`src/rtl/gear_pkg.sv`:
```
// ---------------------------------------------------------------------------
// gear_pkg
// Shared types and constants for the gear-shift sequencer:
//   - gear_state_e : FSM states (one per LED)
//   - gear_mode_e  : selector modes (D1..D4 all collapse to MODE_D)
//   - LED_* / SW_* : bit positions in the LED and switch vectors
//   - state_to_led : one-hot LED encoding of a state
//   - state_to_mode, sw_to_mode, mode_entry : mode helpers used by the FSM
// ---------------------------------------------------------------------------
package gear_pkg;

  typedef enum logic [2:0] {
    ST_PARK,
    ST_REV,
    ST_NEUT,
    ST_D1,
    ST_D2,
    ST_D3,
    ST_D4
  } gear_state_e;

  typedef enum logic [1:0] {
    MODE_P,
    MODE_R,
    MODE_N,
    MODE_D
  } gear_mode_e;

  localparam int LED_W  = 7;
  localparam int LED_R1 = 6;
  localparam int LED_N1 = 5;
  localparam int LED_P1 = 4;
  localparam int LED_D4 = 3;
  localparam int LED_D3 = 2;
  localparam int LED_D2 = 1;
  localparam int LED_D1 = 0;

  localparam int SW_W = 4;
  localparam int SW_P = 3;
  localparam int SW_R = 2;
  localparam int SW_N = 1;
  localparam int SW_D = 0;

  // Unused encodings fall back to the Park LED so the output stays one-hot.
  function automatic logic [LED_W-1:0] state_to_led(input gear_state_e s);
    logic [LED_W-1:0] led;
    led = '0;
    case (s)
      ST_PARK: led[LED_P1] = 1'b1;
      ST_REV:  led[LED_R1] = 1'b1;
      ST_NEUT: led[LED_N1] = 1'b1;
      ST_D1:   led[LED_D1] = 1'b1;
      ST_D2:   led[LED_D2] = 1'b1;
      ST_D3:   led[LED_D3] = 1'b1;
      ST_D4:   led[LED_D4] = 1'b1;
      default: led[LED_P1] = 1'b1;
    endcase
    return led;
  endfunction

  function automatic gear_mode_e state_to_mode(input gear_state_e s);
    gear_mode_e m;
    case (s)
      ST_PARK: m = MODE_P;
      ST_REV:  m = MODE_R;
      ST_NEUT: m = MODE_N;
      default: m = MODE_D;
    endcase
    return m;
  endfunction

  // Only meaningful when exactly one switch bit is set.
  function automatic gear_mode_e sw_to_mode(input logic [SW_W-1:0] s);
    gear_mode_e m;
    m = MODE_N;
    if (s[SW_P])      m = MODE_P;
    else if (s[SW_R]) m = MODE_R;
    else if (s[SW_D]) m = MODE_D;
    return m;
  endfunction

  // Entering Drive always starts in first gear.
  function automatic gear_state_e mode_entry(input gear_mode_e m);
    gear_state_e s;
    case (m)
      MODE_P:  s = ST_PARK;
      MODE_R:  s = ST_REV;
      MODE_N:  s = ST_NEUT;
      default: s = ST_D1;
    endcase
    return s;
  endfunction

endpackage

```
`src/rtl/gear_shift_sequencer_if.sv`:
```
// ---------------------------------------------------------------------------
// gear_shift_sequencer_if
// Selector-side bundle of the gear-shift sequencer.
//   sw    : raw {P,R,N,D} switches (asynchronous)
//   brake : brake pedal (synchronous)
//   speed : unsigned speed code 0..15 (synchronous)
//   led   : one-hot {R1,N1,P1,D4,D3,D2,D1}
//   fault : high while the held request is illegal
// master drives the inputs and observes led/fault; slave is the sequencer.
// ---------------------------------------------------------------------------
interface gear_shift_sequencer_if;
  import gear_pkg::*;

  logic [SW_W-1:0]  sw;
  logic             brake;
  logic [3:0]       speed;
  logic [LED_W-1:0] led;
  logic             fault;

  modport master (
    output sw,
    output brake,
    output speed,
    input  led,
    input  fault
  );

  modport slave (
    input  sw,
    input  brake,
    input  speed,
    output led,
    output fault
  );

endinterface

```
`src/rtl/switch_debouncer.sv`:
```
// ---------------------------------------------------------------------------
// switch_debouncer
// Two-flop synchroniser followed by a whole-vector debouncer. The debounced
// value only follows the synchronised value after it has differed for
// DEB_CYCLES consecutive cycles; any return to agreement restarts the count.
//   clk, reset : clock and synchronous active-high reset
//   raw        : asynchronous input vector
//   deb        : debounced vector (resets to RESET_VALUE)
// ---------------------------------------------------------------------------
module switch_debouncer #(
  parameter int               WIDTH       = 4,
  parameter int               DEB_CYCLES  = 4,
  parameter logic [WIDTH-1:0] RESET_VALUE = '0
) (
  input  logic             clk,
  input  logic             reset,
  input  logic [WIDTH-1:0] raw,
  output logic [WIDTH-1:0] deb
);

  localparam int               CNT_W    = $clog2(DEB_CYCLES);
  localparam logic [CNT_W-1:0] CNT_LAST = CNT_W'(DEB_CYCLES - 1);

  logic [WIDTH-1:0] sync1_reg;
  logic [WIDTH-1:0] sync2_reg;
  logic [WIDTH-1:0] deb_reg;
  logic [WIDTH-1:0] deb_next;
  logic [CNT_W-1:0] cnt_reg;
  logic [CNT_W-1:0] cnt_next;

  always_ff @(posedge clk) begin
    if (reset) begin
      sync1_reg <= '0;
      sync2_reg <= '0;
    end else begin
      sync1_reg <= raw;
      sync2_reg <= sync1_reg;
    end
  end

  // The counter reaching CNT_LAST while still mismatched means the new value
  // has been seen for DEB_CYCLES cycles in a row: accept it.
  always_comb begin
    deb_next = deb_reg;
    cnt_next = cnt_reg;
    if (sync2_reg == deb_reg) begin
      cnt_next = '0;
    end else if (cnt_reg == CNT_LAST) begin
      deb_next = sync2_reg;
      cnt_next = '0;
    end else begin
      cnt_next = cnt_reg + 1'b1;
    end
  end

  always_ff @(posedge clk) begin
    if (reset) begin
      deb_reg <= RESET_VALUE;
      cnt_reg <= '0;
    end else begin
      deb_reg <= deb_next;
      cnt_reg <= cnt_next;
    end
  end

  assign deb = deb_reg;

endmodule

```
`src/rtl/gear_shift_sequencer.sv`:
```
// ---------------------------------------------------------------------------
// gear_shift_sequencer
// Gear-selector state machine. Conditions the raw P/R/N/D switches, enforces
// the Park/Reverse/Neutral/Drive interlocks against brake and speed, and
// auto-steps Drive through D1..D4 with downshift hysteresis and a minimum
// dwell between shifts.
//   clk   : clock
//   reset : synchronous active-high reset (state -> Park)
//   bus   : slave side of gear_shift_sequencer_if (sw, brake, speed in;
//           registered one-hot led and fault out)
// ---------------------------------------------------------------------------
module gear_shift_sequencer
  import gear_pkg::*;
#(
  parameter int DEB_CYCLES   = 4,
  parameter int DWELL_CYCLES = 8,
  parameter int UP1          = 4,
  parameter int UP2          = 8,
  parameter int UP3          = 12,
  parameter int HYST         = 2
) (
  input logic                   clk,
  input logic                   reset,
  gear_shift_sequencer_if.slave bus
);

  localparam int              DW_W       = $clog2(DWELL_CYCLES + 1);
  localparam logic [DW_W-1:0] DWELL_LOAD = DW_W'(DWELL_CYCLES);

  // Thresholds widened by one bit so UP - HYST never wraps against speed.
  localparam logic [4:0] UP1_T = 5'(UP1);
  localparam logic [4:0] UP2_T = 5'(UP2);
  localparam logic [4:0] UP3_T = 5'(UP3);
  localparam logic [4:0] DN1_T = 5'(UP1 - HYST);
  localparam logic [4:0] DN2_T = 5'(UP2 - HYST);
  localparam logic [4:0] DN3_T = 5'(UP3 - HYST);

  logic [SW_W-1:0]  deb_sw;
  gear_state_e      state_reg;
  gear_state_e      state_next;
  logic             fault_reg;
  logic             fault_next;
  logic [LED_W-1:0] led_reg;
  logic [DW_W-1:0]  dwell_reg;
  logic             move_ok;
  logic             req_valid;
  gear_mode_e       req_mode;
  gear_mode_e       cur_mode;
  logic             speed_zero;
  logic             dwell_zero;
  logic [4:0]       speed_ext;

  switch_debouncer #(
    .WIDTH       (SW_W),
    .DEB_CYCLES  (DEB_CYCLES),
    .RESET_VALUE (4'b1000)
  ) u_debouncer (
    .clk   (clk),
    .reset (reset),
    .raw   (bus.sw),
    .deb   (deb_sw)
  );

  // Zero or several switches closed is "no request": hold, no fault.
  assign req_valid  = $onehot(deb_sw);
  assign req_mode   = sw_to_mode(deb_sw);
  assign cur_mode   = state_to_mode(state_reg);
  assign speed_zero = (bus.speed == 4'd0);
  assign dwell_zero = (dwell_reg == '0);
  assign speed_ext  = {1'b0, bus.speed};

  // A mode change is checked first so it always beats an auto-shift. A
  // rejected change leaves the state alone and is simply re-evaluated on the
  // next cycle, raising fault for as long as it stays illegal.
  always_comb begin
    state_next = state_reg;
    fault_next = 1'b0;
    move_ok    = 1'b1;
    if (req_valid && (req_mode != cur_mode)) begin
      if ((cur_mode == MODE_P) && !bus.brake) begin
        move_ok = 1'b0;
      end
      if (((req_mode == MODE_P) || (req_mode == MODE_R)) && !speed_zero) begin
        move_ok = 1'b0;
      end
      if ((req_mode == MODE_D) && (cur_mode == MODE_R) && !speed_zero) begin
        move_ok = 1'b0;
      end
      if (move_ok) begin
        state_next = mode_entry(req_mode);
      end else begin
        fault_next = 1'b1;
      end
    end else if (req_valid && (req_mode == MODE_D) && dwell_zero) begin
      case (state_reg)
        ST_D1: begin
          if (speed_ext >= UP1_T) state_next = ST_D2;
        end
        ST_D2: begin
          if (speed_ext >= UP2_T)      state_next = ST_D3;
          else if (speed_ext < DN1_T)  state_next = ST_D1;
        end
        ST_D3: begin
          if (speed_ext >= UP3_T)      state_next = ST_D4;
          else if (speed_ext < DN2_T)  state_next = ST_D2;
        end
        ST_D4: begin
          if (speed_ext < DN3_T)       state_next = ST_D3;
        end
        default: begin
        end
      endcase
    end
  end

  always_ff @(posedge clk) begin
    if (reset) begin
      state_reg <= ST_PARK;
      fault_reg <= 1'b0;
      led_reg   <= state_to_led(ST_PARK);
    end else begin
      state_reg <= state_next;
      fault_reg <= fault_next;
      led_reg   <= state_to_led(state_next);
    end
  end

  // Dwell restarts on every state change and saturates at zero.
  always_ff @(posedge clk) begin
    if (reset) begin
      dwell_reg <= '0;
    end else if (state_next != state_reg) begin
      dwell_reg <= DWELL_LOAD;
    end else if (!dwell_zero) begin
      dwell_reg <= dwell_reg - 1'b1;
    end
  end

  assign bus.led   = led_reg;
  assign bus.fault = fault_reg;

endmodule

```
`src/flat_wrapper.sv`:
```
// flat-port wrapper written by rule: the top's interface ports become plain ports
module gear_shift_sequencer_flat import gear_pkg::*;
#(
  parameter int DEB_CYCLES   = 4,
  parameter int DWELL_CYCLES = 8,
  parameter int UP1          = 4,
  parameter int UP2          = 8,
  parameter int UP3          = 12,
  parameter int HYST         = 2
)
  (clk, reset, bus_sw, bus_brake, bus_speed, bus_led, bus_fault);
  gear_shift_sequencer_if bus_i ();
  input logic clk;
  input logic reset;
  input wire logic [$bits(bus_i.sw)-1:0] bus_sw;
  input wire logic [$bits(bus_i.brake)-1:0] bus_brake;
  input wire logic [$bits(bus_i.speed)-1:0] bus_speed;
  output wire logic [$bits(bus_i.led)-1:0] bus_led;
  output wire logic [$bits(bus_i.fault)-1:0] bus_fault;
  assign bus_i.sw = bus_sw;
  assign bus_i.brake = bus_brake;
  assign bus_i.speed = bus_speed;
  assign bus_led = bus_i.led;
  assign bus_fault = bus_i.fault;
  gear_shift_sequencer #(.DEB_CYCLES(DEB_CYCLES), .DWELL_CYCLES(DWELL_CYCLES), .UP1(UP1), .UP2(UP2), .UP3(UP3), .HYST(HYST)) u_core (.clk(clk), .reset(reset), .bus(bus_i));
endmodule
```
`config.mk`:
```
export PLATFORM = asap7
export DESIGN_NAME = gear_shift_sequencer_flat
export DESIGN_NICKNAME = d
export VERILOG_FILES = /design/src/rtl/gear_pkg.sv /design/src/rtl/gear_shift_sequencer_if.sv /design/src/rtl/switch_debouncer.sv /design/src/rtl/gear_shift_sequencer.sv /design/src/flat_wrapper.sv
export SDC_FILE = /design/constraint.sdc
export NUM_CORES = 1
export LEC_CHECK = 0
export BUFFER_PORTS_ARGS = -buffer_cell BUFx3_ASAP7_75t_R
export CORE_MARGIN = 1
export CORE_UTILIZATION = 35
export CORNER = BC
export CTS_BUF_LIST = BUFx4_ASAP7_75t_R BUFx8_ASAP7_75t_R
export DETAILED_ROUTE_END_ITERATION = 8
export GPL_ROUTABILITY_DRIVEN = 0
export GPL_TIMING_DRIVEN = 0
export PLACE_DENSITY = 0.52
export SLEW_MARGIN = 20
export SYNTH_ARGS = -nofsm -noshare
export SYNTH_HDL_FRONTEND = slang
export SYNTH_SLANG_ARGS = --single-unit
```
`constraint.sdc`:
```
# times in ps, capacitances in fF
create_clock -name clk -period 415 [get_ports clk]
set_input_delay 83 -clock clk [delete_from_list [all_inputs] [get_ports clk]]
set_output_delay 83 -clock clk [all_outputs]
set_load 2 [all_outputs]
```
==> qor.txt, run 1 <==
setup violators final = 0
worst hold path endpoint = u_core.u_debouncer.sync2_reg[3]$_SDFF_PP0_
CTS Buf Count = 5
Max rail drop VDD = 2.21 mV
area occupied by multi-input gates = 15.1 um2
Post-DP HPWL = 348 um
r2r endpoint = u_core.dwell_reg[1]$_SDFFE_PP0N_
Fin. Hold Viols = 0
Min-Delay Path Class = reg -> reg
slew margin rel. = 83.2%
slowest stage delay, CP = 43 ps
Yosys cell types = 35
input/output buffers = 15
Mapped Area = 26.0 um2
Reg2Reg Setup Slack = 159 ps
chip height = 10.6 um
max cap viols = 0
Design Power = 448 uW
register area share after synthesis = 32.5%
Adder-Cell Fraction of Synth Area = 0%
First DRT Iteration DRCs = 37
GRT Util Overall = 5.16%
XOR/XNOR Fraction of Synth Area = 4.93%
largest net degree at the start of global routing = 11
Top delay family on crit path = simple AND/OR/NAND/NOR gates
commonest non-fill, non-tap cell in the layout = DFFHQNx1
max reg flops = 7
Total Nets Final = 239
first-pass GRT wire length = 752 um
min Tclk post-route = 256 ps
Fillers = 369
WHS Path Cells = 1
1st-pass router iterations = 2
Longest Clk Path Bufs = 2
Remaining DRCs = 0
Least-Margin Pin Slew = 53.7 ps
Core Area = 71.9 um2
routed len/inst = 1.51 um
Leakage = 0.0203 uW
hold_sp = u_core.u_debouncer.sync1_reg[3]$_SDFF_PP0_
post-CTS setup buffer count = 0
RSZ-0062 raised after global routing = false
Gate power share = 51.1%
Pint = 280 uW
largest family of logic cells by synthesized area = simple AND/OR/NAND/NOR gates
Area Growth Syn to Fin = 14.7%
CTS tree = done
worst path buffer plus inverter count = 1
post-synthesis simple-gate area fraction = 33.3%
Clock power frac = 15.9%
setup TNS = 0 ps
register area = 8.46 um2
r2r worst-path depth = 8
vias per std cell = 5.88
Slew Viols, Final = 0
Syn Nets = 217
# rows = 31
die area = 113 um2
Mapped Cells = 206
I/O pin count = 19
RR Startpoint = u_core.state_reg[2]$_SDFF_PP0_
FF+latch count, synth = 29
share of cells above drive strength 1 = 37.6%
post-route ant nets = 0
commonest non-fill, non-tap cells in the layout = DFFHQNx1 (29), INVx1 (21), AND2x2 (21), BUFx3 (18), NOR2x1 (18)
Max H-tree Level = 2
Routed WL = 440 um
Ant. Diodes = 0
WS Path Type = reg -> reg
Psw = 168 uW
Post-CTS Resized = 0
Initial Util = 36.2%
vias in the first global route = 1722
Hold-fix buffers, CTS = 0
Data required, critical path = 446 ps
sequential share of power = 33.0%
syn_area_per_cell = 0.126 um2
Skew-Pair Late Insertion Delay = 40 ps
switching share of total power = 37.4%
final period utilization = 61.7%
Worst-path clk slew = 15 ps
PwrDens = 15000 nW/um2
crit start category = flip-flop
CTS Sinks = 29
total grt overflow = 0
routed vias = 1712
result of the run = complete, no violations
Max Freq = 3.91 GHz
Setup Skew = 2.07 ps
CP endpoint kind = flip-flop
Critical Path, Cell by Cell = BUFx2 -> AND3x1 -> NOR2x1 -> AO221x1 -> AND2x2 -> AO32x1 -> AOI211x1 -> AND5x1
CTS Root Cell = BUFx4
CP max FO = 10
Synth Warn # = 1
Die W = 10.6 um
slowest CP cell = DFFHQNx1
critical path arrival = 287 ps
Compound-Gate Fraction of Synth Area = 19.6%
Yosys cell counts:
cell type	count	share of area (%)
OR3x2	1	0.39
XNOR2x2	2	1.2
OR2x2	3	1.0
XOR2x2	6	3.7
AND5x1	3	1.3
NOR2x1	18	6.1
OR3x1	5	1.7
AOI221x1	1	0.78
AND3x1	9	3.0
AOI21x1	6	2.7
OA31x2	2	1.7
INVx1	21	3.5
BUFx6f	6	3.4
BUFx2	3	0.84
AO32x1	4	1.8
OR5x1	2	0.90
AO21x1	14	4.7
NAND3x1	1	0.62
AND4x1	6	2.4
AO31x2	2	1.8
OA211x2	7	3.1
OR4x2	2	0.90
DFFHQNx1	29	32
AND2x2	21	7.1
OR4x1	3	1.2
AO21x2	1	0.39
BUFx4f	2	0.90
BUFx3	3	1.0
NAND2x1	15	5.0
OAI21x1	1	0.45
AND2x4	1	0.56
OA21x2	1	0.39
NOR3x1	2	1.2
AOI211x1	1	0.67
AO221x1	2	1.1
worst max path at each step:
stage,from,depth (start not counted),endpoint
after floorplan,bus_speed[3],10,u_core.bus.led[4]$_SDFF_PP1_
after global placement,bus_speed[1],10,u_core.bus.led[4]$_SDFF_PP1_
after detailed placement,bus_speed[1],10,u_core.bus.led[4]$_SDFF_PP1_
after CTS,u_core.state_reg[2]$_SDFF_PP0_,8,u_core.dwell_reg[1]$_SDFFE_PP0N_
after global routing,u_core.state_reg[2]$_SDFF_PP0_,8,u_core.dwell_reg[1]$_SDFFE_PP0N_
final,u_core.state_reg[2]$_SDFF_PP0_,8,u_core.dwell_reg[1]$_SDFFE_PP0N_
per-layer routing:
metal,global-route usage (%),wire (um),vias up
M7,0,0,-
M5,1.06,5,0
M1,-,-,749
M2,11.4,191,900
M4,2.25,31,10
M3,10.3,211,53
M6,0,0,0
layout make-up:
class	count	share of cell area, %
clock buffer	5	1.71
buffer	14	5.32
timing repair buffer	15	4.39
clock inverter	3	0.684
multi-input combinational	142	50.4
sequential	29	28.3
inverter	21	3.08
tap	62	6.05
cells by family after synthesis:
| family | Yosys count |
|---|---|
| AOI/OAI and AO/OA | 42 |
| and+or+nand+nor | 92 |
| DFF | 29 |
| buffers and inverters | 35 |
| xor gates and xnor gates | 8 |
power by group through the flow:
stage | clock, uW | combinational (uW) | sequential, uW
2_1_floorplan | 0 | 199 | 151
3_3_place_gp | 0 | 230 | 152
3_5_place_dp | 0 | 230 | 152
4_1_cts | 72.6 | 230 | 148
5_1_grt | 76.3 | 240 | 149
6_report | 71.1 | 229 | 148
stage by stage:
step	utilization (%)	worst slack, ps	std cells	hold WS, ps	instance area (um2)
global route	41.6	151	291	34.3	29.9
finish	41.6	159	291	33.5	29.9
floorplan	-	131	206	32.7	26.0
global placement	40.6	121	283	32.8	29.1
detailed placement	40.6	121	283	33.2	29.1
CTS	41.6	160	291	33.6	29.9
worst register-to-register path: cells and delay by family (launching register included):
kind	cells	stage delay, ps
buf+inv	1	27
flops	1	43
compound gates	3	81
simple gates	4	96
Note: power is estimated with default switching activity, not from simulation.
==> inputs of run 2 (changes only) <==
- PLACE_DENSITY: 0.52 -> 0.54
- clock period: 415 -> 230 ps (I/O delays scaled with it)
==> run 2 against run 1 <==
The flow now finishes with violations (setup timing). Die area is the same. Global-route usage grew 0.22 points. Cell area grew 8.4%. Sequential share of layout area shrank 2.1 points. Critical endpoint is now u_core.bus.led[4]$_SDFF_PP1_. Power grew 100%. Via count grew 7.0%. Cell count grew 5.8%. Sequential cell count is the same. Worst setup slack lost 160 ps. Non-clock buffer count grew 18. Clock skew is essentially flat.
==> qor.txt, run 2 (same netlist as run 1, synthesis figures left out) <==
Setup Skew = 2.08 ps
PwrDens = 28200 nW/um2
result of the run = finished with violations
RSZ-0062 raised after global routing = true
routed len/inst = 1.52 um
First DRT Iteration DRCs = 41
max cap viols = 0
CTS Root Cell = BUFx4
commonest non-fill, non-tap cell in the layout = BUFx3
Total Nets Final = 257
final period utilization = 102%
Max Freq = 4.27 GHz
first-pass GRT wire length = 772 um
Data required, critical path = 268 ps
# rows = 31
CP endpoint kind = flip-flop
Initial Util = 36.2%
max reg flops = 7
Least-Margin Pin Slew = 48.6 ps
I/O pin count = 19
1st-pass router iterations = 3
RR Startpoint = u_core.state_reg[1]$_SDFF_PP0_
Reg2Reg Setup Slack = -4 ps
vias per std cell = 5.95
CTS tree = done
Remaining DRCs = 0
GRT Util Overall = 5.39%
Util after Layout = 45.0%
die area = 113 um2
vias in the first global route = 1723
WS Path Type = reg -> reg
critical path arrival = 272 ps
post-route ant nets = 0
Skew-Pair Late Insertion Delay = 40 ps
Max rail drop VDD = 4.89 mV
CTS Sinks = 29
Worst-path clk slew = 14 ps
Min-Delay Path Class = in -> reg
min Tclk post-route = 234 ps
input/output buffers = 15
WHS Path Cells = 2
Post-DP HPWL = 357 um
commonest non-fill, non-tap cells in the layout = BUFx3 (36), DFFHQNx1 (26), AND2x2 (20), INVx1 (17), NOR2x1 (16)
worst setup margin = -3.98 ps
Fillers = 405
Fin. Hold Viols = 0
chip height = 10.6 um
Ant. Diodes = 0
Hold-fix buffers, CTS = 0
r2r worst-path depth = 9
Routed WL = 467 um
Leakage = 0.0240 uW
crit start category = flip-flop
slew margin rel. = 84.8%
hold_sp = bus_sw[1]
CTS Buf Count = 5
Die W = 10.6 um
Area Growth Syn to Fin = 24.4%
Max H-tree Level = 2
failing checks = setup timing
Longest Clk Path Bufs = 2
routed vias = 1832
Setup WS pre-CTS = -22.6 ps
Core Area = 71.9 um2
total grt overflow = 0
CP max FO = 7
largest net degree at the start of global routing = 11
setup violators final = 4
r2r endpoint = u_core.bus.led[4]$_SDFF_PP1_
Slew Viols, Final = 0
share of cells above drive strength 1 = 47.2%
worst hold path endpoint = u_core.u_debouncer.sync1_reg[1]$_SDFF_PP0_
## run 2: worst max path at each step
stage	start	end	slack (ps)	cells past startpoint
floorplan	bus_speed[3]	u_core.bus.led[4]$_SDFF_PP1_	-12	10
global placement	u_core.state_reg[0]$_SDFF_PP0_	u_core.bus.led[4]$_SDFF_PP1_	-26	9
detailed placement	u_core.state_reg[0]$_SDFF_PP0_	u_core.bus.led[4]$_SDFF_PP1_	-23	9
CTS	u_core.state_reg[2]$_SDFF_PP0_	u_core.dwell_reg[0]$_SDFFE_PP0N_	-3	8
global route	u_core.state_reg[2]$_SDFF_PP0_	u_core.dwell_reg[1]$_SDFFE_PP0N_	-8	8
finish	u_core.state_reg[1]$_SDFF_PP0_	u_core.bus.led[4]$_SDFF_PP1_	-4	9
## run 2: final cells by class
cell class                 instances  area (um2)  share of cell area, %
buffer                            14        1.85                   5.72
clock buffer                       7       0.787                   2.43
inverter                          21       0.977                   3.02
multi-input combinational        142        15.5                   47.9
sequential                        29        8.50                   26.3
tap                               62        1.81                   5.59
timing repair buffer              33        2.95                   9.10
## run 2: metal layers
metal	vias to the layer above	global-route usage (%)	part of all wire (%)	wire [um]
M1	784	-	-	-
M2	970	11.5	42	195
M3	68	11.2	49	231
M4	10	2.18	6.9	32
M5	0	1.13	1.7	8
M6	0	0	0	0
M7	-	0	0	0
## run 2: metrics by stage
step	setup TNS (ps)	hold slack [ps]	cells	power (uW)	instance area (um2)
2_1_floorplan	-33.4	32.7	206	655	26.5
3_3_place_gp	-177	32.9	283	716	29.7
4_1_cts	-6.27	16.0	304	912	31.9
6_report	-7.40	16.0	308	914	32.4
5_1_grt	-49.9	15.0	308	942	32.4
3_5_place_dp	-156	33.3	283	716	29.7
## run 2: critical path: stages, from the launching register on
cell and delay, ps:
DFFHQNx2 49, AND2x2 20, AO21x1 16, BUFx6f 16, AND2x4 14, OR5x1 35, OA211x2 29, BUFx6f 16
AND3x1 13, OR3x2 22
## run 2: power by group
group / internal [uW] / switching [uW]
logic: 265 / 238
clock network: 81.5 / 61.7
registers: 248 / 19.5
## run 2: timing repair
item / 4_1_cts / 5_1_grt
endpoints found under the hold margin: 0 / 0
cloned: 0 / 1
resized for setup: 9 / 3
pin swaps: 8 / 3
endpoints found under the setup margin: 10 / 9
setup buffers: 14 / 3
==> inputs of run 3 (changes only) <==
- ABC_AREA: default -> 1
- PLACE_DENSITY: 0.54 -> 0.53
==> run 3 against run 2 <==
The run now ends clean. Cell count rose by 5.5%. Worst setup slack better by 6.7 ps. Clock skew is 0.64 ps higher. Sequential cell count stayed put. Register-to-register slack better by 7 ps. Synthesized cell count increased by 9.2%. Clock-buffer cell count down 2. Die area is 6.7% higher. Fmax increased by 2.9%. Largest power group unchanged.
==> qor.txt, run 3 <==
result of the run = complete, no violations
GRT Util Overall = 4.63%
Syn Nets = 236
commonest non-fill, non-tap cells in the layout = INVx1 (30), DFFHQNx1 (27), NAND2x1 (26), OAI21x1 (25), NOR2x1 (25)
vias in the first global route = 1655
final period utilization = 98.8%
Mapped Cells = 225
CTS tree = done
die area = 120 um2
Area Growth Syn to Fin = 22.1%
worst setup margin = 2.67 ps
Max Freq = 4.40 GHz
max reg flops = 7
WS Path Type = reg -> reg
critical path arrival = 256 ps
I/O pin count = 19
PwrDens = 21700 nW/um2
Slew Viols, Final = 0
Setup WS pre-CTS = -13.2 ps
Synth async-reset ratio = 0%
share of cells above drive strength 1 = 35.2%
commonest non-fill, non-tap cell in the layout = INVx1
min Tclk post-route = 227 ps
Critical Path, Cell by Cell = BUFx6f -> XOR2x1 -> INVx2 -> AOI21x1 -> BUFx6f -> NAND2x2 -> OAI21x1 -> AOI21x1 -> OAI21x1 -> NAND2x1 -> INVx1 -> NOR2x1 -> AOI21x1
chip height = 11.0 um
First DRT Iteration DRCs = 32
Core Area = 77.0 um2
RR Startpoint = u_core.u_debouncer.deb[2]$_SDFFE_PP0P_
leading post-synthesis cells by cell area = DFFHQNx1 (30%), OAI21x1 (10%), NAND2x1 (9.9%), NOR2x1 (8.7%), NOR3x1 (6.3%)
Top delay family on crit path = compound AO/OA/AOI/OAI gates
Total Nets Final = 271
slew margin rel. = 83.8%
critical path depth = 13
most common cell in the synthesized netlist = NAND2x1
Ant. Diodes = 0
Worst-path clk slew = 15 ps
Routed WL = 425 um
Synth area leader = DFFHQNx1
CTS Sinks = 29
list of most frequent post-synthesis cells = NAND2x1 (32), INVx1 (31), DFFHQNx1 (29), NOR2x1 (28), OAI21x1 (25)
Min-Delay Path Class = in -> reg
slowest stage delay, CP = 40 ps
Fin. Hold Viols = 0
routing usage on M3 = 9.03%
Top Usage Layer GRT = M2
CP endpoint kind = flip-flop
setup violators final = 0
slowest CP cell = DFFHQNx1
placed cell count = 304
GR Util M4 = 1.75%
top_reg_cell synth = DFFHQNx1
worst path buffer plus inverter count = 4
WHS Path Cells = 2
Mapped Area = 28.2 um2
Setup Skew = 2.72 ps
total grt overflow = 0
hold_sp = bus_sw[1]
Initial Util = 36.6%
CP dominant cell by count = AOI21x1
Skew-Pair Late Insertion Delay = 41 ps
r2r worst-path depth = 13
first-pass GRT wire length = 718 um
Detail Route M4 WL = 19 um
DR WL M3 = 212 um
worst hold path endpoint = u_core.u_debouncer.sync1_reg[1]$_SDFF_PP0_
syn_area_per_cell = 0.125 um2
Synth Warn # = 1
routed len/inst = 1.31 um
r2r endpoint = u_core.dwell_reg[3]$_SDFFE_PP0P_
max cap viols = 0
RSZ-0062 raised after global routing = true
Post-DP HPWL = 343 um
register area share after synthesis = 30.0%
post-route ant nets = 0
FF+latch count, synth = 29
Die W = 11.0 um
vias per std cell = 5.37
fin cells = 325
M2 usage = 10.1%
CTS Root Cell = BUFx4
Max rail drop VDD = 5.49 mV
input/output buffers = 15
Data required, critical path = 259 ps
Reg2Reg Setup Slack = 3 ps
routed vias = 1746
largest net degree at the start of global routing = 11
Leakage = 0.0234 uW
Synth top area share = 30.0%
Longest Clk Path Bufs = 2
Remaining DRCs = 0
1st-pass router iterations = 3
M2 WL = 179 um
crit start category = flip-flop
Yosys cell types = 30
CTS Buf Count = 5
CP max FO = 8
Max H-tree Level = 2
Least-Margin Pin Slew = 51.8 ps
# rows = 32
run 3: cell count changes after synthesis, sizes merged, moves of 6 or more:
cell / previous run / this run
INV: 21 / 36
OR3: 6 / 0
NAND2: 15 / 33
AND3: 9 / 3
AND2: 22 / 5
NOR3: 2 / 11
NOR2: 18 / 29
AOI21: 6 / 12
AO21: 15 / 3
AND4: 6 / 0
OAI21: 1 / 25
run 3: cell type report:
cell class,count,area (um2)
Multi-Input combinational cell,149,17.6
Clock inverter,3,0.204
Inverter,36,1.74
Tap cell,64,1.87
Timing Repair Buffer,28,2.74
Clock buffer,5,0.510
Buffer,11,1.33
Sequential cell,29,8.49
Fill cell,437,42.6
run 3: cell families (layout without fill, tap and decap cells):
logic type / count (synthesis) / after routing / synth area share [%]
xor gates and xnor gates: 13 / 13 / 7.60
buffers and inverters: 47 / 83 / 10.6
DFF: 29 / 29 / 30.0
AOI/OAI and AO/OA: 48 / 48 / 19.7
and+or+nand+nor: 88 / 88 / 32.1
run 3: per-stage QoR:
step | hold WS, ps | utilization (%) | setup TNS [ps] | cell area [um2] | total power, uW
6_report | 15.3 | 44.7 | 0 | 34.4 | 746
5_1_grt | 13.3 | 44.7 | -10.7 | 34.4 | 772
4_1_cts | 14.8 | 42.5 | -1.25 | 32.7 | 729
3_5_place_dp | 33.3 | 40.7 | -64.3 | 31.4 | 574
3_3_place_gp | 33.1 | 40.7 | -55.3 | 31.4 | 574
2_1_floorplan | 32.8 | - | 0 | 28.2 | 537
run 3: what timing repair did:
item | CTS | global route
cloned | 0 | 0
pin swaps | 8 | 19
setup buffers | 5 | 8
resized for setup | 2 | 20
hold buffers | 0 | 0
endpoints found under the setup margin | 6 | 7
run 3: power breakdown:
part | leakage [uW] | total [uW] | switching [uW] | internal, uW
Clock | 0.000511 | 129 | 72.1 | 57.4
Combinational | 0.0181 | 371 | 215 | 157
Sequential | 0.00474 | 245 | 16.7 | 228
run 3: worst max-delay path by stage:
stage                                                 startpoint                                to  slack (ps)
final                     u_core.u_debouncer.deb[2]$_SDFFE_PP0P_  u_core.dwell_reg[3]$_SDFFE_PP0P_           3
after global routing      u_core.u_debouncer.deb[0]$_SDFFE_PP0P_  u_core.dwell_reg[3]$_SDFFE_PP0P_          -6
after CTS                         u_core.state_reg[1]$_SDFF_PP0_      u_core.bus.led[0]$_SDFF_PP0_          -1
after detailed placement                            bus_speed[3]      u_core.bus.led[0]$_SDFF_PP0_         -13
after global placement                              bus_speed[3]      u_core.bus.led[0]$_SDFF_PP0_         -12
after floorplan                                     bus_speed[3]      u_core.bus.led[0]$_SDFF_PP0_           2
run 3: routing by layer:
layer | up-vias | share of wire [%]
M1 | 760 | -
M2 | 932 | 42
M3 | 39 | 50
M4 | 15 | 4.5
M5 | 0 | 3.1
M6 | 0 | 0
M7 | - | 0
run 3: worst reg2reg max path, stage by stage (launching register included):
cell      delay (ps)
DFFHQNx1          40
BUFx6f            19
XOR2x1            23
INVx2              7
AOI21x1           14
BUFx6f            16
NAND2x2           10
OAI21x1           12
AOI21x1           17
OAI21x1           16
NAND2x1           15
INVx1             11
NOR2x1            10
AOI21x1           10
